### config.mk
export PLATFORM = asap7
export DESIGN_NAME = tap_controller
export DESIGN_NICKNAME = d
export VERILOG_FILES = /design/src/rtl/tap_controller_pkg.sv /design/src/rtl/tap_controller.sv
export SDC_FILE = /design/constraint.sdc
export NUM_CORES = 1
export LEC_CHECK = 0
export BUFFER_PORTS_ARGS = -buffer_cell BUFx2_ASAP7_75t_R
export CAP_MARGIN = 20
export CORE_AREA = 1 1 5.1 5.3
export CORNER = TC
export DETAILED_ROUTE_END_ITERATION = 16
export DIE_AREA = 0 0 6.1 6.3
export SLEW_MARGIN = 0
export SYNTH_ARGS = -nofsm -noshare
export SYNTH_HDL_FRONTEND = slang
export SYNTH_SLANG_ARGS = --single-unit
export TNS_END_PERCENT = 20
### constraint.sdc
# times in ps, capacitances in fF
create_clock -name tck_i -period 265 [get_ports tck_i]
set_input_delay 39.75 -clock tck_i [delete_from_list [all_inputs] [get_ports tck_i]]
set_output_delay 39.75 -clock tck_i [all_outputs]
set_load 2 [all_outputs]
### src/rtl/tap_controller_pkg.sv
// IEEE 1149.1 TAP state encodings shared by the TAP controller.
package as_pack;

  typedef enum logic [3:0] {
    TLR    = 4'hF,
    RTI    = 4'hC,
    SEL_DR = 4'h7,
    CAP_DR = 4'h6,
    SH_DR  = 4'h2,
    EX1_DR = 4'h1,
    PAU_DR = 4'h3,
    EX2_DR = 4'h0,
    UPD_DR = 4'h5,
    SEL_IR = 4'h4,
    CAP_IR = 4'hE,
    SH_IR  = 4'hA,
    EX1_IR = 4'h9,
    PAU_IR = 4'hB,
    EX2_IR = 4'h8,
    UPD_IR = 4'hD
  } tap_state_t;

endpackage

### src/rtl/tap_controller.sv
// JTAG TAP state machine: decodes TMS into IR/DR chain strobes and muxes TDO.
// Optional JTAG_TDO_NEGEDGE_EN registers tdo_o/tdo_en_o on the falling edge of TCK.
module tap_controller
  import as_pack::*;
#(
  parameter logic TDO_IDLE = 1'b0
) (
  input  logic tck_i,
  input  logic trst_i,
  input  logic tms_i,
  input  logic ir_ser_i,
  input  logic dr_ser_i,
  output logic tlr_o,
  output logic ir_shift_o,
  output logic ir_clock_o,
  output logic ir_upd_o,
  output logic dr_shift_o,
  output logic dr_clock_o,
  output logic dr_upd_o,
  output logic sel_ir_o,
  output logic tdo_en_o,
  output logic tdo_o
);

  tap_state_t r_state;
  tap_state_t w_next;
  logic       w_tdo_en;
  logic       w_tdo;

  always_ff @(posedge tck_i or posedge trst_i) begin
    if (trst_i) r_state <= TLR;
    else        r_state <= w_next;
  end

  always_comb begin
    w_next = TLR;
    case (r_state)
      TLR:    w_next = tms_i ? TLR    : RTI;
      RTI:    w_next = tms_i ? SEL_DR : RTI;
      SEL_DR: w_next = tms_i ? SEL_IR : CAP_DR;
      CAP_DR: w_next = tms_i ? EX1_DR : SH_DR;
      SH_DR:  w_next = tms_i ? EX1_DR : SH_DR;
      EX1_DR: w_next = tms_i ? UPD_DR : PAU_DR;
      PAU_DR: w_next = tms_i ? EX2_DR : PAU_DR;
      EX2_DR: w_next = tms_i ? UPD_DR : SH_DR;
      UPD_DR: w_next = tms_i ? SEL_DR : RTI;
      SEL_IR: w_next = tms_i ? TLR    : CAP_IR;
      CAP_IR: w_next = tms_i ? EX1_IR : SH_IR;
      SH_IR:  w_next = tms_i ? EX1_IR : SH_IR;
      EX1_IR: w_next = tms_i ? UPD_IR : PAU_IR;
      PAU_IR: w_next = tms_i ? EX2_IR : PAU_IR;
      EX2_IR: w_next = tms_i ? UPD_IR : SH_IR;
      UPD_IR: w_next = tms_i ? SEL_DR : RTI;
    endcase
  end

  always_comb begin
    tlr_o      = (r_state == TLR);
    ir_shift_o = (r_state == SH_IR);
    ir_clock_o = (r_state == CAP_IR) || (r_state == SH_IR);
    ir_upd_o   = (r_state == UPD_IR);
    dr_shift_o = (r_state == SH_DR);
    dr_clock_o = (r_state == CAP_DR) || (r_state == SH_DR);
    dr_upd_o   = (r_state == UPD_DR);
    sel_ir_o   = 1'b0;
    case (r_state)
      SEL_IR, CAP_IR, SH_IR, EX1_IR, PAU_IR, EX2_IR, UPD_IR: sel_ir_o = 1'b1;
      default:                                               sel_ir_o = 1'b0;
    endcase
  end

  always_comb begin
    w_tdo_en = (r_state == SH_IR) || (r_state == SH_DR);
    w_tdo    = TDO_IDLE;
    if (w_tdo_en) w_tdo = sel_ir_o ? ir_ser_i : dr_ser_i;
  end

`ifdef JTAG_TDO_NEGEDGE_EN
  logic r_tdo;
  logic r_tdo_en;

  always_ff @(negedge tck_i or posedge trst_i) begin
    if (trst_i) begin
      r_tdo    <= TDO_IDLE;
      r_tdo_en <= 1'b0;
    end else begin
      r_tdo    <= w_tdo;
      r_tdo_en <= w_tdo_en;
    end
  end

  assign tdo_o    = r_tdo;
  assign tdo_en_o = r_tdo_en;
`else
  assign tdo_o    = w_tdo;
  assign tdo_en_o = w_tdo_en;
`endif

endmodule

==> results of run 1 <==
final cells by class:
| class | instances | area (um^2) |
|---|---|---|
| fillers | 100 | 8.661 |
| multi-input cells | 28 | 3.003 |
| repair buffers | 19 | 1.589 |
| flip-flops and latches | 4 | 1.516 |
| well taps | 30 | 0.8748 |
| inverters | 7 | 0.3645 |
| clock buffers | 3 | 0.2187 |
| tie cells | 4 | 0.1750 |
how the worst max path moves through the flow:
stage / slack, ps / cells past startpoint / startpoint / to
finish: 12 / 5 / r_state[0] / tlr_o
global route: 8 / 5 / r_state[0] / tlr_o
CTS: 0.2 / 4 / r_state[0] / tlr_o
detailed placement: 34 / 4 / r_state[3] / sel_ir_o
global placement: 37 / 4 / r_state[0] / tlr_o
floorplan: 70 / 3 / r_state[2] / sel_ir_o
through the flow:
stage | setup WS [ps] | utilization, % | instances
2_1_floorplan | 70.10 | - | 46
3_3_place_gp | 36.80 | 44.00 | 90
3_5_place_dp | 34.09 | 44.00 | 90
4_1_cts | 0.2098 | 46.31 | 94
5_1_grt | 7.650 | 47.20 | 95
6_report | 12.08 | 47.20 | 95
critical path, stage by stage (launching register included):
cell	delay, ps
DFFASRHQNx1	58
BUFx6f	24
BUFx3	22
OR4x2	44
INVx1	10
BUFx3	19
placed cells by master, fill, tap and decap left out, drive strengths merged:
| cell | instances |
|---|---|
| NOR2 | 1 |
| AO21 | 6 |
| OA211 | 1 |
| AND3 | 5 |
| TIEHI | 4 |
| AND4 | 1 |
| AO22 | 3 |
| AND2 | 5 |
| OA21 | 1 |
| DFFASRHQN | 4 |
| OAI21 | 2 |
| BUF | 22 |
| INV | 7 |
| OR3 | 1 |
| OR4 | 2 |
routing by layer:
metal	track usage (%)	up-vias	part of all wire, %
M1	-	187	-
M2	8.205	252	37
M3	5.696	28	47
M4	2.294	9	9.2
M5	1.850	0	5.5
M6	0	0	0
M7	0	-	0
kinds of logic (layout without fill, tap and decap cells):
| logic type | Yosys count | in the layout | synth area share, % |
|---|---|---|---|
| AOI/OAI and AO/OA | 13 | 13 | 26.37 |
| buffers and inverters | 10 | 29 | 14.01 |
| DFF | 4 | 4 | 28.57 |
| other | 1 | 4 | 0.8242 |
| and+or+nand+nor | 15 | 15 | 30.22 |
repair_timing:
action / in CTS / in global routing
setup buffers: 1 / 1
pin swaps: 1 / 0
resized for setup: 1 / 0
endpoints found under the setup margin: 2 / 3
power by group through the flow:
| stage | Sequential, mW | Clock, mW | Combinational [mW] |
|---|---|---|---|
| 2_1_floorplan | 0.0374 | 0 | 0.107 |
| 3_3_place_gp | 0.0467 | 0 | 0.119 |
| 3_5_place_dp | 0.0468 | 0 | 0.119 |
| 4_1_cts | 0.0422 | 0.0188 | 0.130 |
| 5_1_grt | 0.0401 | 0.0195 | 0.142 |
| 6_report | 0.0394 | 0.0184 | 0.136 |
==> reports/results.ini, run 1 <==
[drt]
drc_errors = 0
vias = 476
ant_nets = 0
vias_per_cell = 5.011
routed-wl-m3_um = 51
wl_m4_um = 10
drt_iter0_drc = 0
wl_um = 109
routedWlPerCell_um = 1.147
routedLengthm2_um = 40
dr.pass1.iters = 1

[cts]
cts_buffers = 3
path_clk_slew_ps = 10
clk_latency_ps = 34
cts_tree = done
cts.sinks = 4
cts-hold-fix-buffers = 0
cts_buffer_depth = 2
htreeDepth = 1
cts-root-buf = BUFx2

[pwr]
power.switching_mw = 0.07989
peakVddDrop_uv = 4183
p_seq_share_pct = 20.4
switching_share_pct = 41.32
power.total_mw = 0.1933
p_per_area_nw_per_um2 = 24970
power_leakage_nw = 6.048
internal-power_mw = 0.1134
power_frac_comb_pct = 70.1
clockPowerShare_pct = 9.5

[final_layout]
fin_area_um2 = 7.742
top_regs = r_state: 4 flops
synthToLayoutAreaGrowth_pct = 45.88
regMostFlops = r_state
largest_register_ff_count = 4
drive_gt1_share_pct = 53.85
antenna_cells = 0
final_net_count = 72

[global_route]
grt_pass1_wl_um = 176
grt_usage_pct = 3.598
overflow = 0
grt_pass1_vias = 442
grt_max_degree = 10

[floorplan]
die_h_um = 6.300
dieWidth_um = 6.100
dieArea_um2 = 38.43
initial_utilization_pct = 32.36
core_um2 = 16.40
io-pin-count = 15
fp-row-count = 15

[timing]
max_clock_freq_ghz = 3.954
maxSlewViolCount = 0
max-slew-margin-rel_pct = 79.37
hold_viol = 0
fin_hold_ws_ps = 16.55
tightestPinTransition_ps = 66.02
post-route-min-period_ps = 252.9
tns_ps = 0
setup_viol = 0
rsz0062_at_grt = false
finalClockSkew_ps = 1.228
finalCritPeriodShare_pct = 95.44

[yosys]
ys_types = 22
ys_seq_area_share_pct = 28.57
post-synth-top-count-cell = AO21x1
ys_top_cells_by_count = AO21x1 (6), INVx1 (5), AND3x1 (4), DFFASRHQNx1 (4), AND2x2 (3)
synth.top_cell.area_share_pct = 28.57
ys_ff_latch = 4
synth_warnings = 1
synth_top_cell_by_area = DFFASRHQNx1
synth_area_leaders = DFFASRHQNx1 (29%), AO21x1 (9.9%), AND3x1 (6.6%), AND2x4 (5.5%), AO22x2 (5.5%)
ys.flop_type = DFFASRHQNx1
syn_inst = 43
postSynthAreaPerCell_um2 = 0.1234
synth_area_um2 = 5.307
ys_async_sr_fraction_pct = 100.0

[worst_setup_path]
critPathCaptureType = output pin
crit_type = reg2out
r2r_slack_ps = 80
reg2reg_depth = 5
rr_startpoint = r_state[0]
critical_path_required_ps = 225
reg2reg_to = r_state[0]
crit_path_max_fanout = 6
worst_setup_path_start_kind = flop
arrival_ps = 213

[placed_design]
place.gp.congestion = 0.4754
port_buffers = 14
dpl_cell_area_um2 = 7.217
hpwl_um = 86

[status]
outcome = finished, final reports clean

[worst_hold_path]
hold_class = in2async

[job]
cap_violations = 0

Note: power is estimated with default switching activity, not from simulation.
==> run 2, diff against run 1 <==
- CTS_CLUSTER_SIZE: unset -> 12
- clock period: 265 -> 300 ps (I/O delays scaled with it)
==> run 2 against run 1 <==
  * Setup slack improved by 3.8 ps
  * Critical path depth is 1 lower
  * Critical endpoint is now sel_ir_o
  * Sequential cell count unchanged
==> reports/results.ini, run 2 (synthesized netlist as in run 1, its figures left out) <==
[global_route]
grt_usage_pct = 3.311  ; -0.29 points
grt_max_degree = 11  ; +1
grt_pass1_wl_um = 163  ; -7.4%
overflow = 0  ; unchanged
grt_pass1_vias = 406  ; -8.1%

[drt]
vias_per_cell = 5.200  ; +3.8%
vias = 468  ; -1.7%
wl_um = 104  ; -4.6%
dr.pass1.iters = 2  ; +1
drc_errors = 0  ; unchanged
routedWlPerCell_um = 1.156  ; +0.71%
drt_iter0_drc = 1  ; +1
ant_nets = 0  ; unchanged

[status]
outcome = finished, final reports clean

[worst_setup_path]
crit_path_max_fanout = 10  ; +4
cp_slowest_cell = DFFASRHQNx1
critPathCaptureType = output pin
arrival_ps = 239  ; +26 ps
crit_type = reg2out
critical_path_required_ps = 255  ; +30 ps
critPathMaxStageDelay_ps = 90  ; +32 ps
worst_setup_path_start_kind = flop
crit_chain = NOR2x1 -> AO21x1 -> AO22x2 -> BUFx2

[cts]
cts_tree = done
path_clk_slew_ps = 10  ; about the same
cts-hold-fix-buffers = 0  ; unchanged
cts_buffer_depth = 2  ; unchanged
cts_buffers = 3  ; unchanged
htreeDepth = 1  ; unchanged
postCtsResizedCells = 0  ; -1
cts.sinks = 4  ; unchanged
clk_latency_ps = 34  ; about the same
cts-root-buf = BUFx2
cts_setup_buffers = 0  ; -1

[timing]
final.setup.worst_slack_ps = 15.92  ; +3.837 ps
max-slew-margin-rel_pct = 72.02  ; -7.3 points
maxSlewViolCount = 0  ; unchanged
post-route-min-period_ps = 284.1
rsz0062_at_grt = false
setup_viol = 0  ; unchanged
finalCritPeriodShare_pct = 94.69
tns_ps = 0  ; unchanged
hold_viol = 0  ; unchanged
tightestPinTransition_ps = 89.53  ; +23.51 ps
max_clock_freq_ghz = 3.520
finalClockSkew_ps = 1.223  ; -0.004380 ps

[final_layout]
largest_register_ff_count = 4  ; unchanged
fillers = 99  ; -1.0%
final_net_count = 67  ; -6.9%
synthToLayoutAreaGrowth_pct = 35.17
final_cell_mix = BUFx2 (17), AO21x1 (6), INVx1 (5)
fin_util_pct = 43.73  ; -3.5 points
regMostFlops = r_state
antenna_cells = 0  ; unchanged
drive_gt1_share_pct = 50.00  ; -3.8 points
top_regs = r_state: 4 flops
final_common_cell = BUFx2

[job]
cap_violations = 0  ; unchanged

[floorplan]
die_h_um = 6.300  ; unchanged
initial_utilization_pct = 32.36  ; unchanged
fp-row-count = 15  ; unchanged
dieWidth_um = 6.100  ; unchanged
io-pin-count = 15  ; unchanged
dieArea_um2 = 38.43  ; unchanged
core_um2 = 16.40  ; unchanged

[pwr]
p_per_area_nw_per_um2 = 21540  ; -14%
clockPowerShare_pct = 10.5  ; +1.0 points
power_leakage_nw = 5.252  ; -13%
power.switching_mw = 0.06787  ; -15%
power_frac_comb_pct = 58.6  ; -12 points
peakVddDrop_uv = 3269  ; -22%
p_seq_share_pct = 31.0  ; +11 points
switching_share_pct = 43.93  ; +2.6 points
internal-power_mw = 0.08662  ; -24%

[placed_design]
hpwl_um = 80.30  ; -6.6%
place.gp.congestion = 0.4756  ; about the same
dp_slack_ps = 55.14  ; +21.05 ps
port_buffers = 14  ; unchanged

[worst_hold_path]
hold_class = in2async

[run 2: cell type report]
type / count / area, um^2 / area share [%]
clock buffer: 3 / 0.2187 / 3.049
inverter: 7 / 0.3645 / 5.081
multi-input combinational: 28 / 3.003 / 41.87
sequential: 4 / 1.516 / 21.14
tap: 30 / 0.8748 / 12.20
tie: 4 / 0.1750 / 2.439
timing repair buffer: 14 / 1.021 / 14.23
[run 2: layer usage]
layer	track usage, %	vias up	routed length, um
M6	0	0	0
M1	-	177	-
M5	1.741	0	6
M2	6.989	232	38
M7	0	-	0
M4	2.638	13	13
M3	5.289	46	46
[run 2: final timing paths]
path	from	endpoint	slack [ps]	cells after the start
min reg2reg	r_state[0]	r_state[0]	104	2
max reg2reg	r_state[0]	r_state[1]	99	3
max	r_state[0]	sel_ir_o	16	4
min	trst_i	r_state[2]	21	2
min in group tck_i	tms_i	r_state[0]	42	3
max in group asynchronous	trst_i	r_state[3]	249	2
[run 2: critical path: cells and delay by family, from the launching register on]
kind	cells	cell delay, ps
buffers and inverters	1	22
DFF	1	90
and+or+nand+nor	1	37
AOI/OAI and AO/OA	2	54
[run 2: per-stage QoR]
stage | cells | instance area [um^2] | hold WS (ps) | power [mW]
final | 90 | 7.173 | 21.32 | 0.1545
after global routing | 90 | 7.173 | 21.11 | 0.1601
after CTS | 90 | 7.173 | 21.62 | 0.1550
after detailed placement | 87 | 6.955 | 63.90 | 0.1384
after global placement | 87 | 6.955 | 64.00 | 0.1390
after floorplan | 46 | 5.438 | 41.62 | 0.1274
[run 2: power groups by stage]
stage	Sequential [mW]	Clock (mW)	Combinational [mW]
floorplan	0.0331	0	0.0943
global placement	0.0479	0	0.0910
detailed placement	0.0479	0	0.0905
CTS	0.0476	0.0164	0.0909
global route	0.0487	0.0171	0.0943
finish	0.0478	0.0162	0.0905
